==> config.mk <==
export PLATFORM = asap7
export DESIGN_NAME = nfc_stream_fifo
export DESIGN_NICKNAME = d
export VERILOG_FILES = /design/src/rtl/nfc_pkg.sv /design/src/rtl/nfc_sdp_ram.sv /design/src/rtl/nfc_stream_fifo.sv
export SDC_FILE = /design/constraint.sdc
export NUM_CORES = 1
export LEC_CHECK = 0
export ABC_AREA = 1
export BUFFER_PORTS_ARGS = -buffer_cell BUFx2_ASAP7_75t_R
export CAP_MARGIN = 5
export CORE_MARGIN = 0.5
export CORE_UTILIZATION = 62
export CORNER = BC
export CTS_BUF_LIST = BUFx16f_ASAP7_75t_R
export DETAILED_ROUTE_END_ITERATION = 8
export PLACE_DENSITY = 0.82
export SLEW_MARGIN = 20
export SYNTH_ARGS = -nofsm -noshare
export SYNTH_HDL_FRONTEND = slang
export SYNTH_SLANG_ARGS = --single-unit
==> constraint.sdc <==
# times in ps, capacitances in fF
create_clock -name clk -period 330 [get_ports clk]
set_clock_uncertainty 15 [all_clocks]
set_input_delay 99 -clock clk [delete_from_list [all_inputs] [get_ports clk]]
set_output_delay 99 -clock clk [all_outputs]
set_load 1 [all_outputs]
==> src/rtl/nfc_pkg.sv <==
// NFC copy-datapath shared constants for the page reader, page writer and the stream FIFO.
package nfc_pkg;

  localparam int NFC_BYTE_W        = 8;
  localparam int NFC_PAGE_BYTES    = 2048;
  localparam int NFC_FIFO_DEPTH    = 16;
  localparam int NFC_FIFO_AF_LEVEL = 14;
  localparam int NFC_FIFO_AE_LEVEL = 2;

endpackage

==> src/rtl/nfc_sdp_ram.sv <==
// Simple dual-port storage: one write port and one registered read port (1-cycle latency).
// The array is not reset. The read register is reset, and it holds its value when rd_en is low.
module nfc_sdp_ram
  import nfc_pkg::*;
#(
  parameter int DATA_W = NFC_BYTE_W,
  parameter int DEPTH  = NFC_FIFO_DEPTH,
  localparam int AW    = $clog2(DEPTH)
)(
  input  logic              clk,
  input  logic              rst,
  input  logic              wr_en,
  input  logic [AW-1:0]     wr_addr,
  input  logic [DATA_W-1:0] wr_data,
  input  logic              rd_en,
  input  logic [AW-1:0]     rd_addr,
  output logic [DATA_W-1:0] rd_data
);

  logic [DATA_W-1:0] mem [DEPTH];

  always_ff @(posedge clk) begin
    if (wr_en) mem[wr_addr] <= wr_data;
  end

  // Read-before-write: a read and a write to the same address in one cycle return the old word.
  always_ff @(posedge clk or negedge rst) begin
    if (!rst)       rd_data <= '0;
    else if (rd_en) rd_data <= mem[rd_addr];
  end

endmodule

==> src/rtl/nfc_stream_fifo.sv <==
// Parametrised stream FIFO between the NAND page reader and the page writer. Read latency is 1 cycle.
// Upstream throttles on almost_full. Rejected puts and gets set the sticky overflow and underflow flags.
module nfc_stream_fifo
  import nfc_pkg::*;
#(
  parameter int DATA_W   = NFC_BYTE_W,
  parameter int DEPTH    = NFC_FIFO_DEPTH,
  parameter int AF_LEVEL = NFC_FIFO_AF_LEVEL,
  parameter int AE_LEVEL = NFC_FIFO_AE_LEVEL,
  localparam int CNT_W   = $clog2(DEPTH) + 1
)(
  input  logic              clk,
  input  logic              rst,
  input  logic              clr,
  input  logic              put,
  input  logic [DATA_W-1:0] put_data,
  input  logic              get,
  output logic [DATA_W-1:0] get_data,
  output logic              get_valid,
  output logic              full,
  output logic              empty,
  output logic              almost_full,
  output logic              almost_empty,
  output logic [CNT_W-1:0]  count,
  output logic              overflow,
  output logic              underflow
);

  localparam int PTR_W = $clog2(DEPTH);

  logic [PTR_W-1:0] wr_ptr, rd_ptr;
  logic             put_ok, get_ok, wr_en, rd_en;
  logic [CNT_W-1:0] cnt_d;

  // A full FIFO still accepts a put when a get drains the head in the same cycle.
  always_comb begin
    get_ok = get & ~empty;
    put_ok = put & (~full | get_ok);
    wr_en  = put_ok & ~clr;
    rd_en  = get_ok & ~clr;
    cnt_d  = clr ? '0 : count + CNT_W'(put_ok) - CNT_W'(get_ok);
  end

  nfc_sdp_ram #(.DATA_W(DATA_W), .DEPTH(DEPTH)) u_ram (
    .clk     (clk),
    .rst     (rst),
    .wr_en   (wr_en),
    .wr_addr (wr_ptr),
    .wr_data (put_data),
    .rd_en   (rd_en),
    .rd_addr (rd_ptr),
    .rd_data (get_data)
  );

  always_ff @(posedge clk or negedge rst) begin
    if (!rst) begin
      wr_ptr       <= '0;
      rd_ptr       <= '0;
      count        <= '0;
      get_valid    <= 1'b0;
      full         <= 1'b0;
      empty        <= 1'b1;
      almost_full  <= (AF_LEVEL == 0);
      almost_empty <= 1'b1;
      overflow     <= 1'b0;
      underflow    <= 1'b0;
    end else begin
      // Status flags come from the next count so they line up with count itself.
      count        <= cnt_d;
      full         <= (cnt_d == CNT_W'(DEPTH));
      empty        <= (cnt_d == '0);
      almost_full  <= (cnt_d >= CNT_W'(AF_LEVEL));
      almost_empty <= (cnt_d <= CNT_W'(AE_LEVEL));
      if (clr) begin
        wr_ptr    <= '0;
        rd_ptr    <= '0;
        get_valid <= 1'b0;
        overflow  <= 1'b0;
        underflow <= 1'b0;
      end else begin
        if (wr_en) wr_ptr <= wr_ptr + 1'b1;
        if (rd_en) rd_ptr <= rd_ptr + 1'b1;
        get_valid <= get_ok;
        overflow  <= overflow  | (put & ~put_ok);
        underflow <= underflow | (get & ~get_ok);
      end
    end
  end

endmodule

==> impl_metrics.json <==
{
  "holdPathEnd": "u_ram.mem[8][0]",
  "cts_tree": "done",
  "wl_m3_um": 1272,
  "path_buf_inv": 3,
  "grt_max_degree": 74,
  "tns_ps": 0,
  "overflow": 0,
  "cts_buffers": 17,
  "dp_hpwl_um": 1694,
  "drc": 0,
  "drive_gt1_frac": 0.1442,
  "p_int_mw": 1.716,
  "rsz0062_at_grt": "false",
  "nNetsFinal": 1139,
  "critical_path_class": "input pin to flip-flop",
  "crit_path_end_kind": "flip-flop",
  "ys.flop_type": "DFFHQNx1",
  "m2_length_um": 913,
  "cts.clk_slew.worst_paths_ps": 10,
  "diodes": 0,
  "synth_cell_type_count": 26,
  "clockBufferDepth": 2,
  "whs_path_depth": 2,
  "reg2regPathDepth": 9,
  "post_drt_wl_per_cell_um": 1.994,
  "finalCritPeriodShare": 0.8931,
  "pwr-share-comb": 0.308,
  "synth_area_leaders": "DFFHQNx1, NOR2x1, AOI21x1, DFFASRHQNx1, NAND2x1",
  "post-synth-top-area-fraction": 0.2879,
  "p_seq_frac": 0.370,
  "grt_usage": 0.1310,
  "hold_path_class": "flip-flop to flip-flop",
  "crit_top_cell": "NOR2x1",
  "slew_viol_final": 0,
  "die_w_um": 15.46,
  "clkPwrFrac": 0.322,
  "switching_share": 0.3314,
  "ys_warn_count": 1,
  "reg2reg_slack_ps": 50,
  "start_util": 0.6284,
  "p_leak_nw": 85.55,
  "synth_area_leader_cell": "DFFHQNx1",
  "p_total_mw": 2.567,
  "worstPathCellList": "BUFx2 > NAND2x2 > BUFx3 > INVx3 > OA21x2 > NAND2x2 > NOR2x1 > NAND2x1 > NOR2x1 > NOR2x1",
  "coreArea_um2": 206.3,
  "max_slew.worst_pin.slew_ps": 187.8,
  "syn_avg_cell_area_um2": 0.1207,
  "cts_setup_buffers": 0,
  "wl_m4_um": 265,
  "grt_pass1_wl_um": 4000,
  "fmax_ghz": 3.393,
  "clk_latency_ps": 48,
  "hold_viol": 0,
  "port_buffers": 32,
  "ir_worst_vdd_mv": 9.511,
  "p_per_area_nw_per_um2": 18200,
  "ant_nets": 0,
  "min_period_ps": 294.7,
  "yosys.cell_count.top_type": "NOR2x1",
  "relSlewSlack": 0.4132,
  "num_vias": 8597,
  "cts-resized-gates": 0,
  "async_reset_ff_frac": 0.1795,
  "rr_startpoint": "empty",
  "p_sw_mw": 0.8507,
  "drtPass1Iterations": 4,
  "cts.sinks": 156,
  "status": "complete, no violations",
  "io_pins": 33,
  "areaGrowthSynthToFinish_pct": 8.761,
  "htree_num_levels": 4,
  "dieArea_um2": 239.0,
  "yosys-top-cells-count": "NOR2x1, INVx1, DFFHQNx1, AOI21x1, NAND2x1",
  "syn_inst": 1074,
  "synth_seq_cells": 156,
  "routed_wl_um": 2478,
  "critical_path.max_stage_delay_ps": 56,
  "cpMaxStageDelayCell": "NAND2x1",
  "cp.arrival_ps": 311,
  "clockRootBuffer": "BUFx16f",
  "drv_cap": 0,
  "reg2reg_to": "u_ram.mem[4][0]",
  "grt_pass1_vias": 7883,
  "via_per_inst": 6.916,
  "synth_area_um2": 129.6,
  "start_kind": "input pin",
  "ys_seq_area_frac": 0.3698,
  "std_cell_rows": 53,
  "cp.required_ps": 347,
  "drt_iter0_markers": 150,
  "critical-path-top-delay-family": "simple AND/OR/NAND/NOR gates",
  "setup-violations-final": 0,
  "cp_max_fo": 10,
  "place_congestion": 0.5614,
  "dieHeight_um": 15.46,
  "min_from": "u_ram.mem[8][0]",
  "cts_hold_buf": 0
}
how the worst max path moves through the flow:
stage	start	endpoint	slack (ps)	cells past startpoint
finish	get	u_ram.mem[4][0]	35	10
detailed placement	get	u_ram.mem[0][2]	-7	10
global route	get	u_ram.mem[4][6]	32	10
CTS	get	u_ram.mem[4][0]	37	10
floorplan	get	empty	0.8	13
global placement	get	u_ram.mem[12][4]	-8	10
routing by layer:
layer,up-vias,track usage,share of wire
M7,-,0,0
M3,511,0.2722,0.51
M6,0,0,0
M2,4641,0.3130,0.37
M5,0,0.01863,0.010
M4,34,0.03231,0.11
M1,3411,-,-
power by group through the flow:
stage | sequential [mW] | clock (mW) | combinational, mW
after floorplan | 0.960 | 0 | 0.671
after global placement | 0.965 | 0 | 0.781
after detailed placement | 0.967 | 0 | 0.788
after CTS | 0.950 | 0.826 | 0.791
after global routing | 0.952 | 0.849 | 0.829
final | 0.949 | 0.826 | 0.792
through the flow:
| stage | setup slack (ps) | instance area, µm² | cells | hold WS, ps | utilization |
|---|---|---|---|---|---|
| after CTS | 37.28 | 141.0 | 1243 | 30.19 | 0.6834 |
| after global routing | 32.22 | 141.0 | 1243 | 31.45 | 0.6834 |
| after global placement | -8.258 | 134.5 | 1212 | 29.57 | 0.6518 |
| after detailed placement | -6.741 | 134.5 | 1212 | 29.30 | 0.6518 |
| after floorplan | 0.8480 | 130.8 | 1101 | 27.93 | - |
| final | 35.27 | 141.0 | 1243 | 30.53 | 0.6834 |
cell families (layout without fill, tap and decap cells):
family | Yosys count | count (layout) | synth area share
buffers and inverters | 228 | 264 | 0.09660
xor gates and xnor gates | 1 | 1 | 0.001237
and+or+nand+nor | 411 | 411 | 0.3016
adders and majority gates | 1 | 1 | 0.001574
AOI/OAI and AO/OA | 276 | 276 | 0.2289
other | 1 | 28 | 0.0003374
DFF | 156 | 156 | 0.3698
cell usage in the layout, fill, tap and decap left out, drive strengths merged:
| cell type | instances |
|---|---|
| AND2 | 12 |
| AND3 | 5 |
| AO21 | 64 |
| AO32 | 1 |
| AOI21 | 121 |
| BUF | 87 |
| DFFASRHQN | 28 |
| DFFHQN | 128 |
| FA | 1 |
| INV | 177 |
| NAND2 | 114 |
| NAND3 | 29 |
| NOR2 | 235 |
| NOR3 | 6 |
| OA21 | 45 |
| OAI21 | 45 |
| OR2 | 1 |
| OR4 | 9 |
| TIEHI | 28 |
| XNOR2 | 1 |
cell type report:
class | instances | area [µm²]
inverter | 164 | 7.217
fill | 1092 | 65.32
sequential | 156 | 47.94
multi-input combinational | 689 | 69.14
clock buffer | 18 | 5.774
timing repair buffer | 69 | 5.861
clock inverter | 13 | 0.7582
tap | 106 | 3.091
tie | 28 | 1.225
tightest hold or removal path, cell delays in order, from the launching register on:
cell	delay, ps
DFFHQNx1	37
AO21x1	13
NAND2x1	6
registers in the layout, indices dropped and copies added, names as in the netlist:
signal and flops:
wr_ptr 4, empty 1, underflow 1, overflow 1, u_ram.rd_data 8, almost_empty 1, u_ram.mem 128, almost_full 1
get_valid 1, rd_ptr 4, count 5, full 1
(Power assumes the default switching activity.)
